$ cat config.mk
export PLATFORM = ihp-sg13g2
export DESIGN_NAME = phase_accum_flat
export DESIGN_NICKNAME = d
export VERILOG_FILES = /design/src/rtl/phase_accum_if.sv /design/src/rtl/phase_accum.sv /design/src/flat_wrapper.sv
export SDC_FILE = /design/constraint.sdc
export NUM_CORES = 1
export LEC_CHECK = 0
export BUFFER_PORTS_ARGS = -buffer_cell sg13g2_buf_2
export CORE_UTILIZATION = 45
export DETAILED_ROUTE_END_ITERATION = 16
export GPL_TIMING_DRIVEN = 0
export SLEW_MARGIN = 20
export SYNTH_ARGS = -nofsm -noshare
export SYNTH_HDL_FRONTEND = slang
export SYNTH_SLANG_ARGS = --single-unit
$ cat constraint.sdc
create_clock -name clk -period 3.5 [get_ports clk]
set_input_delay 0.175 -clock clk [delete_from_list [all_inputs] [get_ports clk]]
set_output_delay 0.175 -clock clk [all_outputs]
set_load 0.02 [all_outputs]
$ cat src/rtl/phase_accum_if.sv
`default_nettype none
// ---------------------------------------------------------------------------
// Module   : phase_accum_if
// Brief    : Theta sample stream from the phase accumulator to the cordic.
// Revision : 1.0
// ---------------------------------------------------------------------------
interface phase_accum_if #(
    parameter int D_WIDTH = 8
) ();
    logic [D_WIDTH-1:0] theta_out;
    logic               theta_valid;
    logic               theta_ready;
    logic               wrap;

    modport master (
        output theta_out,
        output theta_valid,
        output wrap,
        input  theta_ready
    );

    modport slave (
        input  theta_out,
        input  theta_valid,
        input  wrap,
        output theta_ready
    );
endinterface
`default_nettype wire

$ cat src/rtl/phase_accum.sv
`default_nettype none
// ---------------------------------------------------------------------------
// Module   : phase_accum
// Brief    : NCO phase accumulator with double-buffered FCW, phase offset,
//            phase restart and a valid/ready theta output stage.
// Revision : 1.0
// ---------------------------------------------------------------------------
module phase_accum #(
    parameter int ACC_WIDTH = 16,
    parameter int D_WIDTH   = 8
) (
    input  logic                 clk,
    input  logic                 rst,
    input  logic                 en,
    input  logic [ACC_WIDTH-1:0] fcw_in,
    input  logic                 fcw_load,
    input  logic [D_WIDTH-1:0]   phase_off,
    input  logic                 sync,
    phase_accum_if.master        theta
);

    typedef enum logic [1:0] {
        S_IDLE  = 2'd0,
        S_OUT   = 2'd1,
        S_STALL = 2'd2
    } state_t;

    state_t               r_state;
    state_t               w_state_next;

    logic [ACC_WIDTH-1:0] r_acc;
    logic [ACC_WIDTH-1:0] r_fcw_act;
    logic [ACC_WIDTH-1:0] r_fcw_pend;
    logic                 r_pend_flag;
    logic                 r_sync_flag;
    logic [D_WIDTH-1:0]   r_theta;
    logic                 r_wrap;

    logic                 w_valid;
    logic                 w_advance;
    logic [ACC_WIDTH-1:0] w_acc_base;
    logic [ACC_WIDTH:0]   w_acc_sum;
    logic [D_WIDTH-1:0]   w_theta_next;

    assign w_valid   = (r_state != S_IDLE);
    assign w_advance = en && (!w_valid || theta.theta_ready);

    always_ff @(posedge clk) begin
        if (rst) begin
            r_state <= S_IDLE;
        end else begin
            r_state <= w_state_next;
        end
    end

    always_comb begin
        w_state_next = r_state;
        case (r_state)
            S_IDLE: begin
                if (w_advance) begin
                    w_state_next = S_OUT;
                end
            end
            S_OUT, S_STALL: begin
                if (w_advance) begin
                    w_state_next = S_OUT;
                end else if (theta.theta_ready) begin
                    w_state_next = S_IDLE;
                end else begin
                    w_state_next = S_STALL;
                end
            end
            default: w_state_next = S_IDLE;
        endcase
    end

    // A restart (latched or same-cycle) emits theta from a zero accumulator.
    always_comb begin
        w_acc_base   = (r_sync_flag || sync) ? '0 : r_acc;
        w_acc_sum    = {1'b0, w_acc_base} + {1'b0, r_fcw_act};
        w_theta_next = w_acc_base[ACC_WIDTH-1 -: D_WIDTH] + phase_off;
    end

    always_ff @(posedge clk) begin
        if (rst) begin
            r_acc       <= '0;
            r_fcw_act   <= '0;
            r_fcw_pend  <= '0;
            r_pend_flag <= 1'b0;
            r_sync_flag <= 1'b0;
            r_theta     <= '0;
            r_wrap      <= 1'b0;
        end else begin
            r_wrap <= 1'b0;
            if (w_advance) begin
                r_theta     <= w_theta_next;
                r_acc       <= w_acc_sum[ACC_WIDTH-1:0];
                r_wrap      <= w_acc_sum[ACC_WIDTH];
                r_sync_flag <= 1'b0;
                if (r_pend_flag) begin
                    r_fcw_act   <= r_fcw_pend;
                    r_pend_flag <= 1'b0;
                end
            end else if (sync) begin
                r_sync_flag <= 1'b1;
            end
            // A word captured here waits for the next advance to take effect.
            if (fcw_load) begin
                r_fcw_pend  <= fcw_in;
                r_pend_flag <= 1'b1;
            end
        end
    end

    assign theta.theta_out   = r_theta;
    assign theta.theta_valid = w_valid;
    assign theta.wrap        = r_wrap;

endmodule
`default_nettype wire

$ cat src/flat_wrapper.sv
// flat-port wrapper written by rule: the top's interface ports become plain ports
module phase_accum_flat 
#(
    parameter int ACC_WIDTH = 16,
    parameter int D_WIDTH   = 8
)
  (clk, rst, en, fcw_in, fcw_load, phase_off, sync, theta_theta_out, theta_theta_valid, theta_wrap, theta_theta_ready);
  phase_accum_if #(.D_WIDTH(D_WIDTH)) theta_i ();
  input  logic clk;
  input  logic rst;
  input  logic en;
  input  logic [ACC_WIDTH-1:0] fcw_in;
  input  logic fcw_load;
  input  logic [D_WIDTH-1:0] phase_off;
  input  logic sync;
  output wire logic [$bits(theta_i.theta_out)-1:0] theta_theta_out;
  output wire logic [$bits(theta_i.theta_valid)-1:0] theta_theta_valid;
  output wire logic [$bits(theta_i.wrap)-1:0] theta_wrap;
  input wire logic [$bits(theta_i.theta_ready)-1:0] theta_theta_ready;
  assign theta_theta_out = theta_i.theta_out;
  assign theta_theta_valid = theta_i.theta_valid;
  assign theta_wrap = theta_i.wrap;
  assign theta_i.theta_ready = theta_theta_ready;
  phase_accum #(.ACC_WIDTH(ACC_WIDTH), .D_WIDTH(D_WIDTH)) u_core (.clk(clk), .rst(rst), .en(en), .fcw_in(fcw_in), .fcw_load(fcw_load), .phase_off(phase_off), .sync(sync), .theta(theta_i));
endmodule
After elaboration in Yosys (flattened, before gate mapping)
Cells that the tools add are included.

cells by class
  $add $sub $neg = 2
  equality and inequality tests = 3
  muxes and demuxes = 7
  bitwise logic cells = 1
  reduce and logical (&&, ||, !) cells = 11

operators by type and width
  cell                  number
  $add A16 B16 Y17      1
  $mux W16              1
  $add A8 B8 Y8         1
  $mux W2               3
  $reduce_or A2 Y1      3
  $pmux W2 S2           1
  $reduce_bool A2 Y1    2
  $eq A2 B1 Y1 const B  1
  $eq A2 B2 Y1 const B  1
  $logic_not A2 Y1      1
  $logic_or A1 B1 Y1    2
  $mux W1               2
  $ne A2 B1 Y1 const B  1
  $reduce_and A2 Y1     1
  $logic_and A1 B1 Y1   1
  $logic_not A1 Y1      1
  $not A1 Y1            1

storage, ports and cells
  bits in registers = 61
  input bits = 30
  output and inout port bits = 10
  logic and storage cells = 32

Longest topological paths before layout
Gate-level depths: netlist of the first run.

  word-level depth = 6
  mapped depth = 13
  gate-level depth less buffers = 11

Worst setup path before layout of the first run
No wires, ideal clock.

  kind = reg-to-reg
  start point = reg u_core.r_fcw_act[8]
  end point = reg u_core.r_acc[15]
  library setup time = 0.120 ns
  arrival = 1.700 ns
  required time = 3.380 ns
  path slack = 1.680 ns
  stages on the path, launching flop included = 14
  clock period less this slack = 1.820 ns
  cells stage by stage = dfrbpq_1 -> buf_16 -> or2_1 -> a221oi_1 -> a221oi_1 -> o21ai_1 -> nand4_1 -> buf_4 -> o21ai_1 -> a21oi_2 -> nor4_2 -> xnor2_1 -> mux2_1 -> a21oi_2

between the ends
  cells in the longest elaborated chain, start to end = 1

ends and longest elaborated chain
  what                    RTL line            RTL
  start, declared         phase_accum.sv:32   logic [ACC_WIDTH-1:0] r_fcw_act;
  start signal, assigned  phase_accum.sv:101  r_fcw_act <= r_fcw_pend;
  $add A16 B16 Y17        phase_accum.sv:80   w_acc_sum = {1'b0, w_acc_base} + {1'b0, r_fcw_act};
  end signal, assigned    phase_accum.sv:97   r_acc <= w_acc_sum[ACC_WIDTH-1:0];
  end, declared           phase_accum.sv:31   logic [ACC_WIDTH-1:0] r_acc;

Every way passes these cells.
A chain may end at the register's enable or synchronous reset.

Worst setup path in the final report of the first run
Same ends and word-level chain as after synthesis.

==> metrics.md, run 1 <==
| Metric | Value |
|---|---|
| Status | `complete, but fails checks` |
| Failing checks | `max-fanout violations` |
| Hold WC Path Type | `in -> reg` |
| Max Cap Viol | `0` |
| Pins over their fanout limit | `1` |
| Layer with the highest usage | `Metal2` |
| Slew @ Worst Pin | `0.398 ns` |
| Antenna diodes | `0` |
| DR DRC count | `0` |
| Placed Instances | `644` |
| Yosys top cell area share | `0.402` |
| CP max FO | `8` |
| Sequential area share after synthesis | `0.402` |
| CTS Buf Count | `17` |
| Syn. warnings | `1` |
| Commonest cells in the synthesized netlist | `nand2_1 (91), a21oi_1 (72), dfrbpq_1 (61)` |
| Metal4 usage | `0.000685` |
| Mapped cell area | `7430 µm²` |
| Leakage | `0.481 µW` |
| Area leader, netlist | `dfrbpq_1` |
| Vias in the first global route | `3775` |
| Wirelength per Cell | `22.4 µm` |
| Syn avg cell area | `14.3 µm²` |
| CP endpoint kind | `flip-flop` |
| Starting Density | `0.465` |
| First-iteration detailed-routing DRC count | `256` |
| Post-Route Setup TNS | `0 ns` |
| Main synth FF type | `dfrbpq_1` |
| Clk buf depth | `2` |
| Final Cycle Share | `0.640` |
| Critical path class | `reg -> reg` |
| Synth Instances | `519` |
| First-pass GRT wire length | `23900 µm` |
| Htree depth | `4` |
| RSZ-0062 raised after global routing | `false` |
| Final wirelength | `15100 µm` |
| Nets | `705` |
| Layout Cells excl Fill | `676` |
| Core area | `16000 µm²` |
| Post-route design area | `9000 µm²` |
| Antenna viol nets, final | `0` |
| Critical path launch point type | `flip-flop` |
| Area contributors post-synth | `dfrbpq_1 (40%), nand2_1 (8.9%), a21oi_1 (8.8%)` |
| Die ar. | `26700 µm²` |
| Share of layout cells above drive strength 1 | `0.132` |
| Max Slew Vio Count | `0` |
| CP arrival | `2.44 ns` |
| Via/cell ratio | `5.72` |
| Die H | `163 µm` |
| Total Power | `1680 µW` |
| Gpl congestion | `0.474` |
| Most frequent cell after synthesis | `nand2_1` |
| WP data required | `3.70 ns` |
| Slew margin rel. | `0.841` |
| Final HPWL DP | `11600 µm` |
| Cell variety after synth | `36` |
| Metal3 Use GR | `0.127` |
| Peak VDD IR | `10.4 mV` |
| Ports | `40` |
| CTS tree | `done` |
| Port Buf Inserts | `36` |
| Setup violators final | `0` |
| Antenna violations before repair | `0` |
| Total gr overflow | `0` |
| Post-DP Area | `8400 µm²` |
| Std-Cell Rows | `33` |
| Area delta synth->final | `21.2%` |
| Largest net degree at the start of global routing | `17` |
| Fin. Hold Viols | `0` |
| Clock Latency Late Sink | `0.33 ns` |
| Max Fclk | `447 MHz` |
| CTS Root Cell | `buf_4` |
| GRT Util Overall | `0.0803` |
| Pwr dens | `187 nW/µm²` |
| Die X | `163 µm` |
| Clock slew at reported path FFs | `0.03 ns` |
| GR Layer Usage Metal2 | `0.202` |
| Tap cells | `0` |
| Synthesized flop and latch total | `61` |
| Vias post-DR | `3870` |
| Final min period | `2.24 ns` |
| Worst Skew | `0.00400 ns` |
| Hold Path Depth | `3` |
| Cells on worst reg2reg path | `14` |
| CTS sink cnt | `61` |
| Hold Slack | `0.0213 ns` |
| DR pass1 iterations | `5` |
kinds of logic after synthesis:
kind of cell	synth area share
muxes	0.0171
DFF	0.402
and+or+nand+nor	0.256
AOI/OAI and AO/OA	0.180
xor gates and xnor gates	0.0508
other	0.000977
buffers and inverters	0.0921
routing by layer:
| metal | wire length (µm) | up-vias |
|---|---|---|
| Metal1 | - | 2046 |
| Metal5 | 0 | - |
| Metal2 | 7970 | 1718 |
| Metal3 | 6590 | 106 |
| Metal4 | 584 | 0 |
placed cells by master, fill, tap and decap left out, types with 8 or more instances in the layout:
master         netlist  final
nand2_1             91     91
buf_8                9     25
o21ai_1             34     34
nand3_1              9      9
and2_1              17     17
xnor2_1             19     19
nor3_1              15     15
a22oi_1             12     12
a21oi_1             72     72
buf_2                5     41
nand2b_1            17     17
nor2_1              44     44
inv_1               14     17
a21o_1               8      8
dlygate4sd3_1        0     12
dfrbpq_1            61     61
tiehi                1     61
buf_1               22     51
buf_4               10     11
timing repair:
item                                    4_1_cts  5_1_grt
endpoints found under the setup margin        0        0
gates resized for setup                       0        0
hold buffers                                  5        7
endpoints found under the hold margin         5        7
setup buffers                                 0        0
layout make-up:
class	count	area [µm²]
Multi-Input combinational cell	396	3750
Sequential cell	61	2990
Clock buffer	17	392
Fill cell	922	6980
Buffer	47	608
Timing Repair Buffer	77	733
Clock inverter	3	16.3
Inverter	14	76.2
Tie cell	61	443
critical path: stages (launching register included):
cell	delay (ns)
dfrbpq_1	0.20
buf_16	0.09
buf_1	0.13
or2_1	0.15
a221oi_1	0.19
a221oi_1	0.14
o21ai_1	0.15
nand4_1	0.14
buf_4	0.12
o21ai_1	0.07
a21oi_2	0.09
nor4_2	0.23
xnor2_1	0.15
mux2_1	0.19
a21oi_2	0.07
path summary, 6_finish.rpt:
check	slack [ns]	endpoint	start
worst min register to register	0.29	u_core.r_fcw_act[10]	u_core.r_fcw_pend[10]
worst max-delay path	1.26	u_core.r_acc[15]	u_core.r_fcw_act[8]
worst min-delay path	0.02	u_core.r_fcw_pend[0]	fcw_in[0]
worst max register to register	1.26	u_core.r_acc[15]	u_core.r_fcw_act[8]
sequential cells by signal, summed over array words and instances, names as in the netlist:
register / flops
u_core.theta.theta_out: 8
u_core.r_acc: 16
u_core.r_state: 2
u_core.r_fcw_pend: 16
u_core.r_fcw_act: 16
u_core.r_pend_flag: 1
u_core.r_sync_flag: 1
u_core.theta.wrap: 1
metrics by stage:
stage	utilization	setup slack (ns)
3_5_place_dp	0.525	1.30
6_report	0.563	1.26
2_1_floorplan	-	1.68
4_1_cts	0.556	1.27
5_1_grt	0.563	1.13
3_3_place_gp	0.512	1.51
report_power, final:
part / total, µW / switching [µW] / internal, µW
logic: 147 / 84.7 / 62.4
registers: 979 / 8.27 / 971
clock network: 556 / 210 / 346
total: 1680 / 303 / 1380
(Power assumes the default switching activity.)
==> inputs of run 2 (changes only) <==
ABC_AREA = 1   (was default)
PLACE_DENSITY = 0.68   (was default)
clock period = 2 ns   (was 3.5 ns; I/O delays follow)
==> metrics.md, run 2 <==
| Metric | Value |
|---|---|
| WP data required | `2.20 ns` |
| Area leader, netlist | `dfrbpq_1` |
| Peak VDD IR | `5.47 mV` |
| CP top delay family | `buffers and inverters` |
| Final wirelength | `11400 µm` |
| Vias post-DR | `3201` |
| CTS Root Cell | `buf_4` |
| Pins over their fanout limit | `1` |
| Post-route design area | `8080 µm²` |
| Htree depth | `4` |
| Sequential area share after synthesis | `0.505` |
| Post-DP Area | `6810 µm²` |
| Fin util | `0.645` |
| Pre-CTS setup slack | `-0.118 ns` |
| Max Slew Vio Count | `0` |
| Main synth FF type | `dfrbpq_1` |
| Std-Cell Rows | `29` |
| Worst path bufs/invs | `16` |
| Most common cell after layout, fill and taps aside | `buf_1` |
| Sequential power share | `0.592` |
| Mapped cell area | `5920 µm²` |
| Most frequent cell after synthesis | `inv_1` |
| CTS sink cnt | `61` |
| Layout Cells excl Fill | `639` |
| Max Cap Viol | `0` |
| CTS Buf Count | `17` |
| DR DRC count | `0` |
| Gpl congestion | `0.484` |
| Core area | `12500 µm²` |
| Slew margin rel. | `0.896` |
| Hold WC Path Type | `in -> reg` |
| Max Fclk | `489 MHz` |
| Wirelength per Cell | `17.9 µm` |
| Die H | `150 µm` |
| Final min period | `2.05 ns` |
| Storage cell area | `2990 µm²` |
| Sw Share | `0.174` |
| CP max-delay cell | `o21ai_1` |
| Yosys top cell area share | `0.505` |
| Total gr overflow | `0` |
| Tap cells | `0` |
| CP arrival | `2.24 ns` |
| CP max stage delay | `0.20 ns` |
| CP endpoint kind | `flip-flop` |
| First-pass GRT wire length | `17100 µm` |
| Clk buf depth | `2` |
| Fin. Hold Viols | `0` |
| Via/cell ratio | `5.01` |
| Pwr dens | `366 nW/µm²` |
| Metal2 Wirelength | `6270 µm` |
| Commonest cells after routing, fill and taps aside | `buf_1 (86), inv_1 (75), o21ai_1 (72)` |
| Net Switching | `513 µW` |
| CTS tree | `done` |
| Die X | `150 µm` |
| Failing checks | `max-fanout violations, negative setup slack` |
| Slew @ Worst Pin | `0.262 ns` |
| CP Cell Sequence | `nor2_2 > nand3_1 > o21ai_1 > buf_1 > buf_1 > buf_1 > buf_1 > buf_1 > buf_1 > buf_1 > buf_1 > buf_1 > buf_1 > buf_1 > buf_1 > buf_1 > buf_1 > buf_1 > buf_1 > nor2_1 > o21ai_1` |
| Final HPWL DP | `7940 µm` |
| GRT Util Overall | `0.0690` |
| Nets | `668` |
| Area occupied by multi-input gates | `2460 µm²` |
| RSZ-0062 raised after global routing | `true` |
| Antenna diodes | `0` |
| Setup violators final | `1` |
| Critical path launch point type | `flip-flop` |
| Antenna violations before repair | `0` |
| Area delta synth->final | `36.4%` |
| Share of layout cells above drive strength 1 | `0.130` |
| Placed Instances | `536` |
| Area contributors post-synth | `dfrbpq_1 (50%), o21ai_1 (11%), nand2_1 (8.1%)` |
| Ports | `40` |
| Clock Latency Late Sink | `0.33 ns` |
| Status | `complete, but fails checks` |
| Metal4 WL | `328 µm` |
| Syn avg cell area | `14.0 µm²` |
| Synthesized flop and latch total | `61` |
| Leakage | `0.320 µW` |
| Routed wl Metal3 | `4820 µm` |
| Fill count | `671` |
| DR pass1 iterations | `4` |
| First-iteration detailed-routing DRC count | `170` |
| Antenna viol nets, final | `0` |
| Largest net degree at the start of global routing | `17` |
| CP max FO | `4` |
| Synth Instances | `423` |
| Most common cell on crit path | `buf_1` |
| Final Cycle Share | `1.02` |
| Syn. warnings | `1` |
| Port Buf Inserts | `38` |
| Starting Density | `0.473` |
| Logic gate share of total power | `0.085` |
| Die ar. | `22400 µm²` |
| Critical path class | `reg -> reg` |
| Commonest cells in the synthesized netlist | `inv_1 (73), o21ai_1 (72), nand2_1 (66)` |
| Final WS setup | `-0.0458 ns` |
| Clock slew at reported path FFs | `0.03 ns` |
| Power share of the clock group | `0.323` |
| Worst Skew | `0.00342 ns` |
| Cell variety after synth | `21` |
| Internal | `2440 µW` |
| Vias in the first global route | `2990` |
| Top Registers | `u_core.r_acc: 16 flops, u_core.r_fcw_act: 16 flops, u_core.r_fcw_pend: 16 flops` |
[run 2: metal layers]
| layer | up-vias | track usage | share of wire |
|---|---|---|---|
| Metal2 | 1358 | 0.174 | 0.55 |
| Metal4 | 2 | 0 | 0.029 |
| Metal1 | 1775 | - | - |
| Metal5 | - | 0 | 0.00061 |
| Metal3 | 66 | 0.109 | 0.42 |
[run 2: worst min-delay path, stage by stage]
cell	delay, ns
buf_1	0.10
o21ai_1	0.11
a21oi_1	0.03
[run 2: area by class of cell]
cell class | count | area share
multi-input cells | 274 | 0.305
repair buffers | 136 | 0.157
clock buffers | 17 | 0.0485
tie cells | 61 | 0.0548
flip-flops and latches | 61 | 0.370
clock inverters | 3 | 0.00202
inverters | 73 | 0.0494
plain buffers | 14 | 0.0139
[run 2: path summary, 6_finish.rpt]
check	from	to	slack (ns)	cells after the start
worst max-delay path	u_core.r_sync_flag	u_core.r_acc[2]	-0.05	21
worst min-delay path	fcw_load	u_core.r_fcw_pend[3]	0.04	3
worst max register to register	u_core.r_sync_flag	u_core.r_acc[2]	-0.05	21
worst min register to register	u_core.theta.theta_out[0]	u_core.theta.theta_out[0]	0.28	2
[run 2: cells by family (layout without fill, tap and decap cells)]
group | Yosys count | after routing | synth area share
AO/OA/AOI/OAI | 121 | 121 | 0.188
flip-flops | 61 | 61 | 0.505
other | 1 | 61 | 0.00123
AND/OR/NAND/NOR | 140 | 140 | 0.188
buffers and inverters | 87 | 243 | 0.0858
XOR/XNOR | 13 | 13 | 0.0319
[run 2: through the flow]
stage          setup TNS, ns  hold slack, ns  total power (µW)
2_1_floorplan              0           0.156              1890
4_1_cts                    0          0.0353              2960
5_1_grt               -0.622          0.0440              3070
3_3_place_gp               0           0.256              1960
3_5_place_dp          -0.237           0.257              1970
6_report             -0.0458          0.0444              2960
[run 2: what timing repair did]
action,CTS,global route
hold endpoints to repair,19,0
setup buffers,3,62
hold buffers,19,0
gates resized for setup,3,18
pin swaps,1,14
setup endpoints to repair,4,7
[run 2: power by group through the flow]
stage | clock, µW | sequential (µW) | combinational, µW
6_report | 955 | 1750 | 251
5_1_grt | 1030 | 1750 | 285
4_1_cts | 977 | 1750 | 232
3_5_place_dp | 0 | 1760 | 206
3_3_place_gp | 0 | 1760 | 193
2_1_floorplan | 0 | 1770 | 127
==> inputs of run 3 (changes only) <==
SKIP_CTS_REPAIR_TIMING = 1   (was default)
==> metrics.md, run 3 (synthesis gave the netlist of run 2 again) <==
| Metric | Value |
|---|---|
| Htree depth | `4` |
| Clock slew at reported path FFs | `0.03 ns` |
| Max Slew Vio Count | `0` |
| Worst Setup SP | `u_core.r_sync_flag` |
| Clk buf depth | `2` |
| Largest net degree at the start of global routing | `17` |
| Status | `complete, but fails checks` |
| Pre-CTS setup slack | `-0.118 ns` |
| Sequential power share | `0.593` |
| Final Cycle Share | `1.02` |
| Critical path class | `reg -> reg` |
| Metal2 Wirelength | `6330 µm` |
| Port Buf Inserts | `38` |
| Antenna diodes | `0` |
| Pwr dens | `367 nW/µm²` |
| Antenna viol nets, final | `0` |
| First-iteration detailed-routing DRC count | `201` |
| CP max stage delay | `0.18 ns` |
| Starting Density | `0.473` |
| Max Cap Viol | `0` |
| Worst Skew | `0.00441 ns` |
| CTS sink cnt | `61` |
| GRT Util Overall | `0.0662` |
| Die X | `150 µm` |
| Metal4 WL | `297 µm` |
| Peak VDD IR | `5.48 mV` |
| CP max-delay cell | `o21ai_1` |
| CTS Buf Count | `17` |
| Routed wl Metal3 | `4790 µm` |
| WP data required | `2.20 ns` |
| Die H | `150 µm` |
| Commonest cells after routing, fill and taps aside | `inv_1 (75), buf_1 (72), o21ai_1 (72)` |
| Leakage | `0.323 µW` |
| Max Fclk | `488 MHz` |
| Internal | `2440 µW` |
| Worst path bufs/invs | `17` |
| Hold WC Path Type | `in -> reg` |
| Gpl congestion | `0.484` |
| Critical path launch point type | `flip-flop` |
| Area delta synth->final | `35.6%` |
| Slew @ Worst Pin | `0.269 ns` |
| Post-Route Setup TNS | `-0.0484 ns` |
| DR pass1 iterations | `4` |
| Worst r2r src | `u_core.r_sync_flag` |
| Logic gate share of total power | `0.084` |
| Sw Share | `0.173` |
| Clock Latency Late Sink | `0.33 ns` |
| Std-Cell Rows | `29` |
| Fin. Hold Viols | `0` |
| First-pass GRT wire length | `16400 µm` |
| Vias in the first global route | `2911` |
| Total gr overflow | `0` |
| Share of layout cells above drive strength 1 | `0.139` |
| CTS tree | `done` |
| Fill count | `678` |
| Final wirelength | `11400 µm` |
| Final min period | `2.05 ns` |
| Tap cells | `0` |
| Core area | `12500 µm²` |
| CP endpoint kind | `flip-flop` |
| DR DRC count | `0` |
| Via/cell ratio | `4.98` |
| Hold Slack | `0.0469 ns` |
| Failing checks | `max-fanout violations, negative setup slack` |
| Pins over their fanout limit | `1` |
| Vias post-DR | `3125` |
| Most common cell after layout, fill and taps aside | `inv_1` |
| DR top layer | `Metal5` |
| Die ar. | `22400 µm²` |
| Antenna violations before repair | `0` |
| CTS Root Cell | `buf_4` |
| Slew margin rel. | `0.893` |
| Top Registers | `u_core.r_acc: 16 flops, u_core.r_fcw_act: 16 flops, u_core.r_fcw_pend: 16 flops` |
| CP arrival | `2.24 ns` |
| Min-Delay Startpoint | `fcw_load` |
| Ports | `40` |
| CP max FO | `4` |
| Wirelength per Cell | `18.2 µm` |
| Nets | `656` |
| RSZ-0062 raised after global routing | `true` |
| Net Switching | `509 µW` |
| Power share of the clock group | `0.323` |
| CP Cell Sequence | `nor2_2 > buf_8 > nand3_1 > o21ai_1 > buf_1 > buf_1 > buf_1 > buf_1 > buf_1 > buf_1 > buf_1 > buf_1 > buf_1 > buf_1 > buf_1 > buf_1 > buf_1 > buf_1 > buf_1 > buf_2 > nor2_1 > o21ai_1` |
| Setup violators final | `2` |
| CP top delay family | `buffers and inverters` |
| Final HPWL DP | `7940 µm` |
| Most common cell on crit path | `buf_1` |
| Final WS setup | `-0.0474 ns` |
[run 3: changes by cell type in the layout (fill, tap and decap cells not counted), sizes merged]
cell,before,now
buf,148,136
[run 3: path summary, 6_finish.rpt]
check	slack (ns)	cells after the start	to
hold / removal	0.05	3	u_core.r_fcw_pend[3]
setup / recovery	-0.05	22	u_core.r_acc[2]
hold reg to reg	0.28	2	u_core.theta.theta_out[0]
setup reg to reg	-0.05	22	u_core.r_acc[2]
[run 3: area by class of cell]
type | count | area (µm²) | share of cell area
sequential | 61 | 2990 | 0.372
multi-input combinational | 274 | 2470 | 0.308
timing repair buffer | 124 | 1210 | 0.151
tie | 61 | 443 | 0.0551
inverter | 73 | 399 | 0.0497
clock buffer | 17 | 392 | 0.0488
buffer | 14 | 111 | 0.0138
clock inverter | 3 | 16.3 | 0.00203
[run 3: power groups by stage]
stage,sequential [µW],clock [µW],combinational (µW)
3_5_place_dp,1760,0,206
4_1_cts,1750,977,207
5_1_grt,1750,1030,279
6_report,1750,953,247
3_3_place_gp,1760,0,193
2_1_floorplan,1770,0,127
[run 3: per-layer routing]
| layer | GRT usage | up-vias |
|---|---|---|
| Metal5 | 0 | - |
| Metal3 | 0.108 | 44 |
| Metal1 | - | 1751 |
| Metal2 | 0.163 | 1328 |
| Metal4 | 0 | 2 |
[run 3: stage by stage]
stage	total power [µW]	instances	util	cell area [µm²]
2_1_floorplan	1890	483	-	6360
3_3_place_gp	1960	521	0.535	6700
3_5_place_dp	1970	536	0.544	6810
4_1_cts	2930	556	0.576	7220
5_1_grt	3060	627	0.641	8030
6_report	2950	627	0.641	8030
[run 3: worst min-delay path: stages]
cell and delay [ns]:
buf_1 0.10, o21ai_1 0.11, a21oi_1 0.03
